### config.mk
export PLATFORM = ihp-sg13g2
export DESIGN_NAME = hazard_unit
export DESIGN_NICKNAME = d
export VERILOG_FILES = /design/src/rtl/hazard_unit_pkg.sv /design/src/rtl/hazard_stage_reg.sv /design/src/rtl/hazard_unit.sv
export SDC_FILE = /design/constraint.sdc
export NUM_CORES = 1
export LEC_CHECK = 0
export BUFFER_PORTS_ARGS = -buffer_cell sg13g2_buf_2
export CORE_UTILIZATION = 40
export DETAILED_ROUTE_END_ITERATION = 10
export PLACE_DENSITY = 0.68
export SLEW_MARGIN = 20
export SYNTH_ARGS = -nofsm -noshare
export SYNTH_HDL_FRONTEND = slang
export SYNTH_SLANG_ARGS = --single-unit
### constraint.sdc
create_clock -name clk -period 1.8 [get_ports clk]
set_clock_uncertainty 0.1 [all_clocks]
set_input_delay 0.09 -clock clk [delete_from_list [all_inputs] [get_ports clk]]
set_output_delay 0.09 -clock clk [all_outputs]
set_load 0.005 [all_outputs]
### src/rtl/hazard_unit_pkg.sv
// hazard_unit_pkg
//   Shared definitions for the pipeline hazard controller: instruction type
//   class codes (mirroring const.v), forwarding select encodings, Tuse/Tnew
//   constants, the scoreboard entry layout and the decode/match helpers used
//   by hazard_unit and hazard_stage_reg.
package hazard_unit_pkg;

  // Instruction type class codes produced by the control decoder.
  localparam logic [4:0] TYPE_CALR  = 5'd0;
  localparam logic [4:0] TYPE_CALI  = 5'd1;
  localparam logic [4:0] TYPE_LUI   = 5'd2;
  localparam logic [4:0] TYPE_LOAD  = 5'd3;
  localparam logic [4:0] TYPE_STORE = 5'd4;
  localparam logic [4:0] TYPE_BEQ   = 5'd5;
  localparam logic [4:0] TYPE_JAL   = 5'd6;
  localparam logic [4:0] TYPE_JR    = 5'd7;
  localparam logic [4:0] TYPE_OTHER = 5'd31;

  // Operand source selects.
  //   D stage: GRF / E(pc8,EXT32) / M(AO,pc8) / W(WD)
  //   E stage: pipelined / - / M / W
  localparam logic [1:0] FWD_GRF = 2'd0;
  localparam logic [1:0] FWD_E   = 2'd1;
  localparam logic [1:0] FWD_M   = 2'd2;
  localparam logic [1:0] FWD_W   = 2'd3;

  // Cycles until an operand is needed. TUSE_NONE exceeds every Tnew,
  // so an unused operand can never stall.
  localparam logic [1:0] TUSE_0    = 2'd0;
  localparam logic [1:0] TUSE_1    = 2'd1;
  localparam logic [1:0] TUSE_2    = 2'd2;
  localparam logic [1:0] TUSE_NONE = 2'd3;

  // Cycles (counted from the E stage) until a result is available.
  localparam logic [1:0] TNEW_0 = 2'd0;
  localparam logic [1:0] TNEW_1 = 2'd1;
  localparam logic [1:0] TNEW_2 = 2'd2;

  // One in-flight instruction as tracked by the scoreboard.
  typedef struct packed {
    logic [4:0] rs;
    logic [4:0] rt;
    logic [4:0] a3;
    logic       we;
    logic [1:0] tnew;
  } sb_entry_t;

  localparam sb_entry_t SB_BUBBLE = '0;

  function automatic logic [1:0] tuse_rs_of(input logic [4:0] t);
    case (t)
      TYPE_BEQ, TYPE_JR:                           return TUSE_0;
      TYPE_CALR, TYPE_CALI, TYPE_LOAD, TYPE_STORE: return TUSE_1;
      default:                                     return TUSE_NONE;
    endcase
  endfunction

  function automatic logic [1:0] tuse_rt_of(input logic [4:0] t);
    case (t)
      TYPE_BEQ:   return TUSE_0;
      TYPE_CALR:  return TUSE_1;
      TYPE_STORE: return TUSE_2;
      default:    return TUSE_NONE;
    endcase
  endfunction

  // Only these classes produce a GRF result the scoreboard must track.
  function automatic logic writes_grf(input logic [4:0] t);
    case (t)
      TYPE_CALR, TYPE_CALI, TYPE_LOAD, TYPE_LUI, TYPE_JAL: return 1'b1;
      default:                                             return 1'b0;
    endcase
  endfunction

  function automatic logic [1:0] tnew_of(input logic [4:0] t);
    case (t)
      TYPE_CALR, TYPE_CALI: return TNEW_1;
      TYPE_LOAD:            return TNEW_2;
      default:              return TNEW_0;
    endcase
  endfunction

  // $0 is hardwired, so it never depends on an in-flight writer.
  function automatic logic reg_match(input logic [4:0] r, input sb_entry_t e);
    return (r != 5'd0) && (r == e.a3) && e.we;
  endfunction

  // Consumer needs the value before the producer can supply it.
  function automatic logic too_early(input logic [4:0] r, input logic [1:0] tuse,
                                     input sb_entry_t e);
    return reg_match(r, e) && (tuse < e.tnew);
  endfunction

  // Nearest matching stage decides; a not-yet-ready match selects GRF and
  // relies on the stall to hold the consumer until the value arrives.
  function automatic logic [1:0] d_fwd_sel(input logic [4:0] r, input sb_entry_t e,
                                           input sb_entry_t m, input sb_entry_t w);
    if (reg_match(r, e)) return (e.tnew == TNEW_0) ? FWD_E : FWD_GRF;
    if (reg_match(r, m)) return (m.tnew == TNEW_0) ? FWD_M : FWD_GRF;
    if (reg_match(r, w)) return FWD_W;
    return FWD_GRF;
  endfunction

  function automatic logic [1:0] e_fwd_sel(input logic [4:0] r, input sb_entry_t m,
                                           input sb_entry_t w);
    if (reg_match(r, m)) return (m.tnew == TNEW_0) ? FWD_M : FWD_GRF;
    if (reg_match(r, w)) return FWD_W;
    return FWD_GRF;
  endfunction

endpackage

### src/rtl/hazard_stage_reg.sv
// hazard_stage_reg
//   One scoreboard entry (E, M or W). Loads the upstream entry every cycle,
//   optionally counting its Tnew down by one (saturating at 0). reset or
//   bubble load an empty entry (we=0).
//   Ports:
//     clk    in   system clock
//     reset  in   synchronous active-high clear
//     bubble in   load an empty entry instead of d
//     d      in   upstream entry
//     q      out  registered entry
module hazard_stage_reg
  import hazard_unit_pkg::*;
#(
  parameter bit DEC_TNEW = 1'b1
) (
  input  logic      clk,
  input  logic      reset,
  input  logic      bubble,
  input  sb_entry_t d,
  output sb_entry_t q
);

  sb_entry_t nxt;

  always_comb begin
    nxt = d;
    if (DEC_TNEW && (d.tnew != TNEW_0)) begin
      nxt.tnew = d.tnew - 2'd1;
    end
  end

  always_ff @(posedge clk) begin
    if (reset || bubble) begin
      q <= SB_BUBBLE;
    end else begin
      q <= nxt;
    end
  end

endmodule

### src/rtl/hazard_unit.sv
// hazard_unit
//   Hazard controller for the 5-stage MIPS pipeline. Tracks in-flight GRF
//   writers in an E/M/W scoreboard, raises stall when a D-stage operand is
//   needed before its producer can supply it, and drives the forwarding
//   selects for the D, E and M stage operand muxes.
//   Ports:
//     clk, reset          clock, synchronous active-high reset
//     D_rs, D_rt          D-stage source register fields
//     D_type              D-stage instruction type class
//     D_GRFA3, D_GRFWE    D-stage destination register / write enable
//     stall               freeze PC and D register, bubble into E
//     D_fwd_rs, D_fwd_rt  D operand source (0 GRF, 1 E, 2 M, 3 W)
//     E_fwd_rs, E_fwd_rt  E operand source (0 pipelined, 2 M, 3 W)
//     M_fwd_rt            M store data source (0 pipelined, 1 W)
//     stall_cnt           number of stalled cycles since reset (wraps)
module hazard_unit
  import hazard_unit_pkg::*;
#(
  parameter int unsigned TYPE_W      = 5,
  parameter int unsigned STALL_CNT_W = 32
) (
  input  logic                   clk,
  input  logic                   reset,
  input  logic [4:0]             D_rs,
  input  logic [4:0]             D_rt,
  input  logic [TYPE_W-1:0]      D_type,
  input  logic [4:0]             D_GRFA3,
  input  logic                   D_GRFWE,
  output logic                   stall,
  output logic [1:0]             D_fwd_rs,
  output logic [1:0]             D_fwd_rt,
  output logic [1:0]             E_fwd_rs,
  output logic [1:0]             E_fwd_rt,
  output logic                   M_fwd_rt,
  output logic [STALL_CNT_W-1:0] stall_cnt
);

  logic [4:0] d_code;
  logic [1:0] tuse_rs_d;
  logic [1:0] tuse_rt_d;
  sb_entry_t  d_entry;
  sb_entry_t  e_q;
  sb_entry_t  m_q;
  sb_entry_t  w_q;
  logic       unused_fields;

  assign d_code = 5'(D_type);

  // Decode the D-stage instruction into Tuse values and its E entry.
  always_comb begin
    tuse_rs_d    = tuse_rs_of(d_code);
    tuse_rt_d    = tuse_rt_of(d_code);
    d_entry      = SB_BUBBLE;
    d_entry.rs   = D_rs;
    d_entry.rt   = D_rt;
    d_entry.a3   = D_GRFA3;
    d_entry.we   = D_GRFWE & writes_grf(d_code);
    d_entry.tnew = tnew_of(d_code);
  end

  // E takes Tnew straight from decode; M and W count it down.
  hazard_stage_reg #(.DEC_TNEW(1'b0)) u_stage_e (
    .clk    (clk),
    .reset  (reset),
    .bubble (stall),
    .d      (d_entry),
    .q      (e_q)
  );

  hazard_stage_reg #(.DEC_TNEW(1'b1)) u_stage_m (
    .clk    (clk),
    .reset  (reset),
    .bubble (1'b0),
    .d      (e_q),
    .q      (m_q)
  );

  hazard_stage_reg #(.DEC_TNEW(1'b1)) u_stage_w (
    .clk    (clk),
    .reset  (reset),
    .bubble (1'b0),
    .d      (m_q),
    .q      (w_q)
  );

  // W always holds Tnew=0, so only E and M can cause a stall.
  always_comb begin
    stall = too_early(D_rs, tuse_rs_d, e_q) | too_early(D_rs, tuse_rs_d, m_q) |
            too_early(D_rt, tuse_rt_d, e_q) | too_early(D_rt, tuse_rt_d, m_q);
  end

  always_comb begin
    D_fwd_rs = d_fwd_sel(D_rs, e_q, m_q, w_q);
    D_fwd_rt = d_fwd_sel(D_rt, e_q, m_q, w_q);
    E_fwd_rs = e_fwd_sel(e_q.rs, m_q, w_q);
    E_fwd_rt = e_fwd_sel(e_q.rt, m_q, w_q);
    M_fwd_rt = reg_match(m_q.rt, w_q);
  end

  always_ff @(posedge clk) begin
    if (reset) begin
      stall_cnt <= '0;
    end else if (stall) begin
      stall_cnt <= stall_cnt + STALL_CNT_W'(1);
    end
  end

  // Entry fields carried for uniformity but not read at these stages.
  assign unused_fields = ^{m_q.rs, w_q.rs, w_q.rt, w_q.tnew};

endmodule

==> flow_metrics.py, run 1 <==
metrics = {
    "sta": {
        "slew_viol_final": 0,
        "tightest_slew_ns": 0.247,
        "setup_viol_count_final": 0,
        "hold_slack_ns": 0.183,
        "tns_ns": 0,
        "finalHoldViolCount": 0,
        "finalCriticalPeriod_ns": 1.67,
        "final.period_utilization": 0.926,
        "rsz0062_at_grt": "no",
        "fmax_ghz": 0.600,
        "drv_fanout": 1,
        "maxSlewHeadroom": 0.901,
    },
    "synthesis": {
        "ys_top_cells_by_area": "dfrbpq_1 46%, xor2_1 5.3%, or3_1 4.8%, xnor2_1 4.7%, o21ai_1 4.1%",
        "synth_xor_area_frac": 0.101,
        "synth_top_cell_area_share": 0.460,
        "synth_cells": 438,
        "yosys-mux-area-fraction": 0.00494,
        "yosysSeqAreaShare": 0.460,
        "ys_ff_latch": 69,
        "synth.most_common_cell": "dfrbpq_1",
        "yosysTopAreaCell": "dfrbpq_1",
        "synthSimpleGateAreaFrac": 0.258,
        "ys.flop_type": "dfrbpq_1",
        "ys_top_cells_by_count": "69 x dfrbpq_1, 33 x o21ai_1, 29 x a21oi_1, 28 x or3_1, 27 x xor2_1",
        "synth_compound_area_frac": 0.107,
        "syn_avg_cell_area_sq_um": 16.8,
        "syn_area_sq_um": 7350,
        "synth_comb_area_leader": "simple AND/OR/NAND/NOR gates",
        "ys_types": 37,
        "yosysWarningCount": 1,
    },
    "cells_and_area": {
        "area_growth_syn_to_layout_pct": 24.1,
        "nets": 626,
        "layout-drive-gt1-share": 0.170,
        "nFillCells": 1052,
        "num_antenna_cells": 0,
        "stdcell_count": 612,
    },
    "detailed_routing": {
        "avgRoutedWirePerCell_um": 23.3,
        "route.detailed.drc": 0,
        "wl_um": 14200,
        "vias": 3429,
        "ant_nets": 0,
        "drtIter0Drc": 216,
        "via_per_inst": 5.60,
        "firstDrtPassIters": 4,
    },
    "die": {
        "tap_cells": 0,
        "die_height_um": 171,
        "start_util": 0.412,
        "io_pins": 65,
        "rows": 35,
        "dieArea_sq_um": 29100,
        "core_sq_um": 17800,
        "die_w_um": 171,
    },
    "critical_path": {
        "rr_startpoint": "u_stage_m.q[5]$_SDFF_PP0_",
        "critical_path.max_stage_delay_ns": 0.36,
        "crit_chain": "dlygate4sd3_1, buf_2, nor4_2, o21ai_1, and3_1, nor4_2, a21o_1, and2_1, buf_2",
        "crit_slowest_cell": "dlygate4sd3_1",
        "cp_max_fo": 5,
        "crit_type": "in2out",
        "rr_worst_depth": 8,
        "endpoint_kind": "output pin",
        "crit_start": "D_rs[1]",
        "cp.arrival_ns": 1.48,
        "cp.required_ns": 1.61,
        "crit_path_start_kind": "input port",
    },
    "place": {
        "hpwl_um": 10800,
        "dp_cells": 560,
        "portBuffers": 64,
        "place.gp.congestion": 0.499,
    },
    "clocking": {
        "clk_latency_ns": 0.33,
        "cts.path.max_buffers": 2,
        "clkSinkCount": 69,
        "numCtsBuffers": 17,
        "cts_tree": "built",
        "clk_pin_slew_ns": 0.03,
        "cts_root_buf": "buf_4",
        "cts_setup_buffers": 0,
        "htreeDepth": 4,
    },
    "power": {
        "p_switching_w": 0.000559,
        "swShare": 0.162,
        "power_density_nw_per_um2": 379,
        "clkPwrFrac": 0.327,
        "seq_power_share": 0.617,
        "p_comb_frac": 0.056,
        "ir_drop_v": 0.00451,
        "p_leak_nw": 589,
        "p_int_w": 0.00289,
    },
    "grt": {
        "grt_max_degree": 17,
        "grt.overflow.total": 0,
        "grt_pass1_vias": 3511,
        "grt_first_pass_wirelength_um": 22400,
        "track_usage": 0.0680,
        "antenna_found_initial": 0,
    },
    "min_path": {
        "worstHoldStart": "D_GRFA3[4]",
        "whs_path_depth": 3,
        "hp-class": "in2reg",
    },
    "run_status": {
        "failed_checks": "max-fanout violations",
        "status": "finished with violations",
    },
    "flow_run": {
        "drv_cap": 0,
    },
}
cell families after synthesis:
| family | Yosys count |
|---|---|
| simple gates | 184 |
| compound gates | 78 |
| flops | 69 |
| buf+inv | 53 |
| xor+xnor | 51 |
| mux | 2 |
| other cells | 1 |
state kept, by name, summed over array words and instances, names as in the netlist:
register / count
stall_cnt: 32
u_stage_e.q: 18
u_stage_m.q: 13
u_stage_w.q: 6
routing by layer:
layer	GRT usage	routed length, um	vias to the layer above
Metal5	0	0	-
Metal4	0	425	0
Metal3	0.102	5820	65
Metal2	0.178	8000	1511
Metal1	-	-	1853
worst paths after layout:
| kind | endpoint | slack [ns] |
|---|---|---|
| worst max register to register | stall_cnt[11]$_SDFFE_PP0P_ | 0.17 |
| worst min-delay path | u_stage_e.q[7]$_SDFF_PP0_ | 0.18 |
| worst max-delay path | D_fwd_rs[1] | 0.13 |
| worst min register to register | u_stage_m.q[2]$_SDFF_PP0_ | 0.21 |
layout by cell type, fill, tap and decap left out, types with 2 or more instances in the layout:
cell type      count
xnor2_1           24
buf_8             17
xor2_1            27
nor2b_1           15
nand4_1           19
and4_1             7
nand2b_1           6
a21o_1             5
nand3_1           18
or3_1             28
buf_4              2
and2_1            24
buf_1             24
nor4_2             5
or2_1              5
dfrbpq_1          69
buf_2             67
o21ai_1           33
nand2_1           19
a21oi_2            6
a221oi_1           5
a21oi_1           29
mux2_1             2
and4_2             2
nor4_1             9
nor2_1             9
dlygate4sd3_1     24
inv_1             24
tiehi             69
and3_1             5
nor3_1             8
timing repair:
item,4_1_cts,5_1_grt
resized for setup,0,4
endpoints found under the setup margin,0,10
hold buffers,24,0
hold endpoints to repair,21,0
critical path: cells and delay by family:
family	cells	cell delay, ns
and+or+nand+nor	4	0.57
AOI/OAI and AO/OA	2	0.26
buffers and inverters	3	0.55
through the flow:
step           worst slack [ns]  total power (W)   util  instance area (sq um)
2_1_floorplan             0.303          0.00226      -                   7840
3_3_place_gp              0.194          0.00230  0.462                   8240
3_5_place_dp              0.127          0.00231  0.462                   8240
4_1_cts                  0.0834          0.00348  0.509                   9080
5_1_grt                 0.00569          0.00357  0.511                   9120
6_report                  0.132          0.00345  0.511                   9120
layout make-up:
type | instances | area [sq um] | area share
clock buffer | 17 | 392 | 0.0430
clock inverter | 11 | 59.9 | 0.00657
inverter | 14 | 81.6 | 0.00895
multi-input combinational | 315 | 3490 | 0.383
sequential | 69 | 3380 | 0.371
tie | 69 | 501 | 0.0549
timing repair buffer | 117 | 1210 | 0.133
power groups by stage:
stage | clock, W | combinational [W] | sequential, W
after floorplan | 0 | 0.000125 | 0.00214
after global placement | 0 | 0.000154 | 0.00215
after detailed placement | 0 | 0.000157 | 0.00215
after CTS | 0.00116 | 0.000190 | 0.00213
after global routing | 0.00122 | 0.000213 | 0.00213
final | 0.00113 | 0.000195 | 0.00213
Power figures use the tool's default switching activity.
==> inputs of run 2 (changes only) <==
--- a/config.mk
+++ b/config.mk
@@ -6,9 +6,10 @@
 export NUM_CORES = 1
 export LEC_CHECK = 0
 export BUFFER_PORTS_ARGS = -buffer_cell sg13g2_buf_2
+export CORE_MARGIN = 20
 export CORE_UTILIZATION = 40
 export DETAILED_ROUTE_END_ITERATION = 10
-export PLACE_DENSITY = 0.68
+export PLACE_DENSITY = 0.7
 export SLEW_MARGIN = 20
 export SYNTH_ARGS = -nofsm -noshare
 export SYNTH_HDL_FRONTEND = slang
==> constraint.sdc (replaced) <==
create_clock -name clk -period 1.4 [get_ports clk]
set_clock_uncertainty 0.1 [all_clocks]
set_input_delay 0.07 -clock clk [delete_from_list [all_inputs] [get_ports clk]]
set_output_delay 0.07 -clock clk [all_outputs]
set_load 0.005 [all_outputs]
==> run 2 against run 1 <==
Compared with the run above: the flow finishes with violations (max-fanout violations, negative setup slack); die area grew 5.9%; sequential share of layout area shrank 4.4 points; design area grew 14%; largest cell class unchanged; largest power group unchanged.
==> flow_metrics.py, run 2 (synthesized netlist as in run 1, its figures left out) <==
metrics = {
    "run_status": {
        "status": "finished with violations",
        "failed_checks": "max-fanout violations, negative setup slack",
    },
    "sta": {
        "rsz0062_at_grt": "yes",
        "slew_viol_final": 0,
        "finalCriticalPeriod_ns": 1.58,
        "maxSlewHeadroom": 0.887,
        "final.period_utilization": 1.13,
        "setup_ws_ns": -0.179,
        "tightest_slew_ns": 0.284,
        "finalHoldViolCount": 0,
        "fmax_ghz": 0.633,
        "setup_viol_count_final": 59,
        "drv_fanout": 1,
    },
    "power": {
        "ir_drop_v": 0.0105,
        "swShare": 0.168,
        "p_leak_nw": 540,
        "power_density_nw_per_um2": 436,
        "seq_power_share": 0.602,
        "clkPwrFrac": 0.331,
        "p_int_w": 0.00379,
        "p_comb_frac": 0.067,
        "p_switching_w": 0.000763,
    },
    "cells_and_area": {
        "largest_register_ffs": 32,
        "top_regs": "stall_cnt: 32 flops, u_stage_e.q: 18 flops, u_stage_m.q: 13 flops",
        "num_antenna_cells": 0,
        "nets": 706,
        "layout-drive-gt1-share": 0.243,
        "area_growth_syn_to_layout_pct": 41.9,
        "mostFrequentLayoutCells": "79 x buf_1, 73 x buf_2, 69 x tiehi",
        "final_common_cell": "buf_1",
        "max_flop_register": "stall_cnt",
        "stdcell_count": 696,
    },
    "place": {
        "place.gp.congestion": 0.522,
        "dp_cells": 628,
        "hpwl_um": 11900,
        "portBuffers": 64,
        "place_ws_ns": -0.358,
    },
    "detailed_routing": {
        "wl_um": 16100,
        "avgRoutedWirePerCell_um": 23.1,
        "route.detailed.drc": 0,
        "ant_nets": 0,
        "vias": 3708,
        "via_per_inst": 5.33,
        "drtIter0Drc": 164,
        "firstDrtPassIters": 4,
    },
    "critical_path": {
        "cp.arrival_ns": 1.41,
        "crit_type": "reg2out",
        "cp.required_ns": 1.23,
        "cp_max_fo": 4,
        "crit_path_start_kind": "register",
        "endpoint_kind": "output pin",
    },
    "clocking": {
        "cts_root_buf": "buf_4",
        "clkSinkCount": 69,
        "htreeDepth": 4,
        "clk_pin_slew_ns": 0.03,
        "clk_latency_ns": 0.34,
        "cts.path.max_buffers": 2,
        "cts_tree": "built",
        "numCtsBuffers": 17,
    },
    "die": {
        "dieArea_sq_um": 30800,
        "rows": 35,
        "die_w_um": 176,
        "io_pins": 65,
        "die_height_um": 176,
        "tap_cells": 0,
        "core_sq_um": 17900,
        "start_util": 0.410,
    },
    "grt": {
        "track_usage": 0.0712,
        "grt_first_pass_wirelength_um": 25100,
        "grt_pass1_vias": 3844,
        "antenna_found_initial": 0,
        "grt_max_degree": 17,
        "grt.overflow.total": 0,
    },
    "flow_run": {
        "drv_cap": 0,
    },
    "min_path": {
        "hp-class": "in2reg",
    },
}
## run 2: final timing paths
path         slack (ns)  cells past startpoint                    endpoint                       from
max               -0.18                      8                 E_fwd_rs[1]  u_stage_m.q[6]$_SDFF_PP0_
min                0.18                      3   u_stage_e.q[7]$_SDFF_PP0_                 D_GRFA3[4]
max reg2reg       -0.15                     11  stall_cnt[26]$_SDFFE_PP0P_  u_stage_e.q[4]$_SDFF_PP0_
min reg2reg        0.21                      1   u_stage_m.q[3]$_SDFF_PP0_  u_stage_e.q[3]$_SDFF_PP0_
## run 2: worst max-delay path, cell delays in order (launching register included)
cell and delay (ns):
dfrbpq_2 0.21, buf_8 0.08, buf_8 0.07, xor2_1 0.11, nor4_2 0.14, and4_1 0.21
nor3_2 0.06, a21o_1 0.11, buf_2 0.08
## run 2: power groups by stage
stage                     Sequential (W)  Clock, W  Combinational (W)
after floorplan                  0.00275         0           0.000161
after global placement           0.00276         0           0.000222
after detailed placement         0.00276         0           0.000229
after CTS                        0.00274   0.00153           0.000286
after global routing             0.00274   0.00162           0.000331
final                            0.00274   0.00151           0.000305
## run 2: cell type report
class / count / area (sq um)
multi-input combinational: 315 / 3630
clock buffer: 21 / 421
sequential: 69 / 3400
fill: 951 / 7480
inverter: 14 / 88.9
clock inverter: 11 / 59.9
timing repair buffer: 197 / 2330
tie: 69 / 501
## run 2: routing by layer
metal,vias to the layer above,global-route usage,wire (um),part of all wire
Metal1,2018,-,-,-
Metal2,1632,0.191,9180,0.57
Metal3,58,0.104,6540,0.41
Metal4,0,0.000736,346,0.022
Metal5,-,0,0,0
## run 2: what timing repair did
action | CTS | global route
hold buffers | 23 | 0
pin swaps | 48 | 35
gates resized for setup | 66 | 20
setup buffers | 11 | 5
hold endpoints to repair | 24 | 0
setup endpoints to repair | 59 | 60
## run 2: per-stage QoR
stage	cell area (sq um)	setup TNS (ns)	total power [W]	utilization	hold slack, ns
after floorplan	7850	-0.254	0.00291	-	0.0544
after global placement	8810	-5.06	0.00298	0.492	0.123
after detailed placement	8820	-6.44	0.00299	0.493	0.127
after CTS	10200	-6.88	0.00456	0.570	0.174
after global routing	10400	-10.48	0.00469	0.583	0.166
final	10400	-5.40	0.00455	0.583	0.176
==> inputs of run 3 (changes only) <==
--- a/config.mk
+++ b/config.mk
@@ -7,9 +7,10 @@
 export LEC_CHECK = 0
 export BUFFER_PORTS_ARGS = -buffer_cell sg13g2_buf_2
 export CORE_MARGIN = 20
-export CORE_UTILIZATION = 40
+export CORE_UTILIZATION = 53
+export CTS_BUF_LIST = sg13g2_buf_8
 export DETAILED_ROUTE_END_ITERATION = 10
-export PLACE_DENSITY = 0.7
+export PLACE_DENSITY = 0.87
 export SLEW_MARGIN = 20
 export SYNTH_ARGS = -nofsm -noshare
 export SYNTH_HDL_FRONTEND = slang
==> run 3 against run 2 <==
Compared with the run above: the run still ends with max-fanout violations, negative setup slack unresolved; clock-buffer cell count shrank 4; register-to-register slack is essentially flat; power is essentially flat; setup slack gained 0.030 ns; critical path depth is the same; sequential cell count is the same; global-route usage grew 2.0 points; combinational power shrank 2%; via count grew 8.6%; clock power is essentially flat; non-clock buffer count shrank 26.
==> flow_metrics.py, run 3 (synthesized netlist as in run 1, its figures left out) <==
metrics = {
    "run_status": {
        "status": "finished with violations",
        "failed_checks": "max-fanout violations, negative setup slack",
    },
    "die": {
        "dieArea_sq_um": 24900,
        "core_sq_um": 13300,
        "rows": 30,
        "io_pins": 65,
        "tap_cells": 0,
        "die_height_um": 158,
        "die_w_um": 158,
        "start_util": 0.551,
    },
    "detailed_routing": {
        "vias": 4028,
        "top_layer": "Metal5",
        "drtIter0Drc": 255,
        "ant_nets": 0,
        "metal4_length_um": 1430,
        "route.detailed.drc": 0,
        "firstDrtPassIters": 5,
        "wl_um": 17600,
        "via_per_inst": 6.01,
        "wl_metal2_um": 9700,
        "avgRoutedWirePerCell_um": 26.3,
        "wl_metal3_um": 6450,
    },
    "clocking": {
        "cts_root_buf": "buf_8",
        "clk_latency_ns": 0.23,
        "clk_pin_slew_ns": 0.03,
        "clkSinkCount": 69,
        "htreeDepth": 4,
        "numCtsBuffers": 17,
        "cts_tree": "built",
        "cts.path.max_buffers": 2,
    },
    "power": {
        "p_switching_w": 0.000780,
        "clkPwrFrac": 0.331,
        "p_comb_frac": 0.066,
        "ir_drop_v": 0.00567,
        "seq_power_share": 0.603,
        "swShare": 0.171,
        "p_leak_nw": 292,
        "power_density_nw_per_um2": 458,
        "p_int_w": 0.00377,
    },
    "critical_path": {
        "crit_path_start_kind": "register",
        "cp.arrival_ns": 1.54,
        "crit_start": "u_stage_e.q[4]$_SDFF_PP0_",
        "cp-endpoint": "stall_cnt[22]$_SDFFE_PP0P_",
        "cp.required_ns": 1.39,
        "rr_startpoint": "u_stage_e.q[4]$_SDFF_PP0_",
        "r2r-end": "stall_cnt[22]$_SDFFE_PP0P_",
        "endpoint_kind": "register",
        "crit_type": "reg2reg",
        "reg2reg_slack_ns": -0.15,
        "rr_worst_depth": 8,
        "cp_max_fo": 8,
    },
    "sta": {
        "finalCriticalPeriod_ns": 1.55,
        "drv_fanout": 1,
        "tightest_slew_ns": 0.261,
        "fmax_ghz": 0.646,
        "rsz0062_at_grt": "yes",
        "tns_ns": -5.58,
        "setup_viol_count_final": 55,
        "final.period_utilization": 1.11,
        "slew_viol_final": 0,
        "maxSlewHeadroom": 0.896,
        "finalHoldViolCount": 0,
        "setup_ws_ns": -0.149,
    },
    "flow_run": {
        "drv_cap": 0,
    },
    "grt": {
        "grt_pass1_vias": 3804,
        "antenna_found_initial": 0,
        "grt.overflow.total": 0,
        "track_usage": 0.0916,
        "grt_first_pass_wirelength_um": 25600,
        "grt_max_degree": 17,
    },
    "min_path": {
        "whs_path_depth": 3,
        "worstHoldStart": "D_rt[0]",
        "hp-class": "in2reg",
    },
    "place": {
        "portBuffers": 64,
        "dp_cells": 609,
        "hpwl_um": 11900,
        "place.gp.congestion": 0.533,
    },
    "cells_and_area": {
        "area_growth_syn_to_layout_pct": 35.4,
        "final_core_util": 0.746,
        "nets": 680,
        "mostFrequentLayoutCells": "73 x buf_2, 69 x tiehi, 64 x buf_1",
        "max_flop_register": "stall_cnt",
        "final_common_cell": "buf_2",
        "top_regs": "stall_cnt: 32 flops, u_stage_e.q: 18 flops, u_stage_m.q: 13 flops",
        "layout-drive-gt1-share": 0.246,
        "largest_register_ffs": 32,
        "num_antenna_cells": 0,
        "stdcell_count": 670,
    },
}
## run 3: cell count changes in the layout (fill, tap and decap cells not counted), moves of 3 or more
cell / previous run / this run
inv_1: 24 / 28
buf_8: 33 / 30
buf_1: 79 / 64
dlygate4sd3_1: 23 / 15
a21oi_2: 13 / 16
a21oi_1: 22 / 19
buf_16: 7 / 2
## run 3: worst min-delay path by stage
stage,endpoint
finish,u_stage_e.q[8]$_SDFF_PP0_
global route,u_stage_e.q[8]$_SDFF_PP0_
CTS,u_stage_e.q[8]$_SDFF_PP0_
detailed placement,u_stage_e.q[7]$_SDFF_PP0_
global placement,u_stage_e.q[2]$_SDFF_PP0_
floorplan,u_stage_e.q[2]$_SDFF_PP0_
## run 3: power groups by stage
| stage | Clock (W) | Combinational (W) | Sequential (W) |
|---|---|---|---|
| floorplan | 0 | 0.000161 | 0.00275 |
| global placement | 0 | 0.000213 | 0.00276 |
| detailed placement | 0 | 0.000223 | 0.00276 |
| CTS | 0.00151 | 0.000258 | 0.00274 |
| global route | 0.00161 | 0.000318 | 0.00275 |
| finish | 0.00151 | 0.000299 | 0.00274 |
## run 3: metal layers
| layer | up-vias | global-route usage |
|---|---|---|
| Metal4 | 3 | 0.00801 |
| Metal2 | 1854 | 0.255 |
| Metal3 | 211 | 0.121 |
| Metal1 | 1960 | - |
| Metal5 | - | 0 |
## run 3: area by class of cell
cell class / count / area, sq um
Timing Repair Buffer: 171 / 1830
Multi-Input combinational cell: 315 / 3650
Fill cell: 532 / 3390
Sequential cell: 69 / 3400
Inverter: 14 / 88.9
Clock inverter: 15 / 81.6
Clock buffer: 17 / 401
Tie cell: 69 / 501
## run 3: what timing repair did
| action | 4_1_cts | 5_1_grt |
|---|---|---|
| resized for setup | 34 | 29 |
| pin swaps | 36 | 16 |
| endpoints found under the setup margin | 52 | 54 |
| setup buffers | 8 | 7 |
| hold buffers | 15 | 0 |
| endpoints found under the hold margin | 13 | 0 |
## run 3: worst max-delay path: stages (launching register included)
cell      delay [ns]
dfrbpq_1        0.22
xor2_1          0.13
a221oi_1        0.18
nand4_1         0.20
and4_2          0.16
buf_8           0.11
buf_16          0.08
or3_1           0.14
a21oi_2         0.09
## run 3: metrics by stage
stage	power, W	hold slack, ns	cell area (sq um)	setup WS (ns)
finish	0.00455	0.0150	9950	-0.149
floorplan	0.00291	0.0544	7850	-0.0558
CTS	0.00451	0.00329	9740	-0.104
detailed placement	0.00298	0.123	8720	-0.153
global route	0.00467	0.00964	9950	-0.212
global placement	0.00297	0.121	8720	-0.102
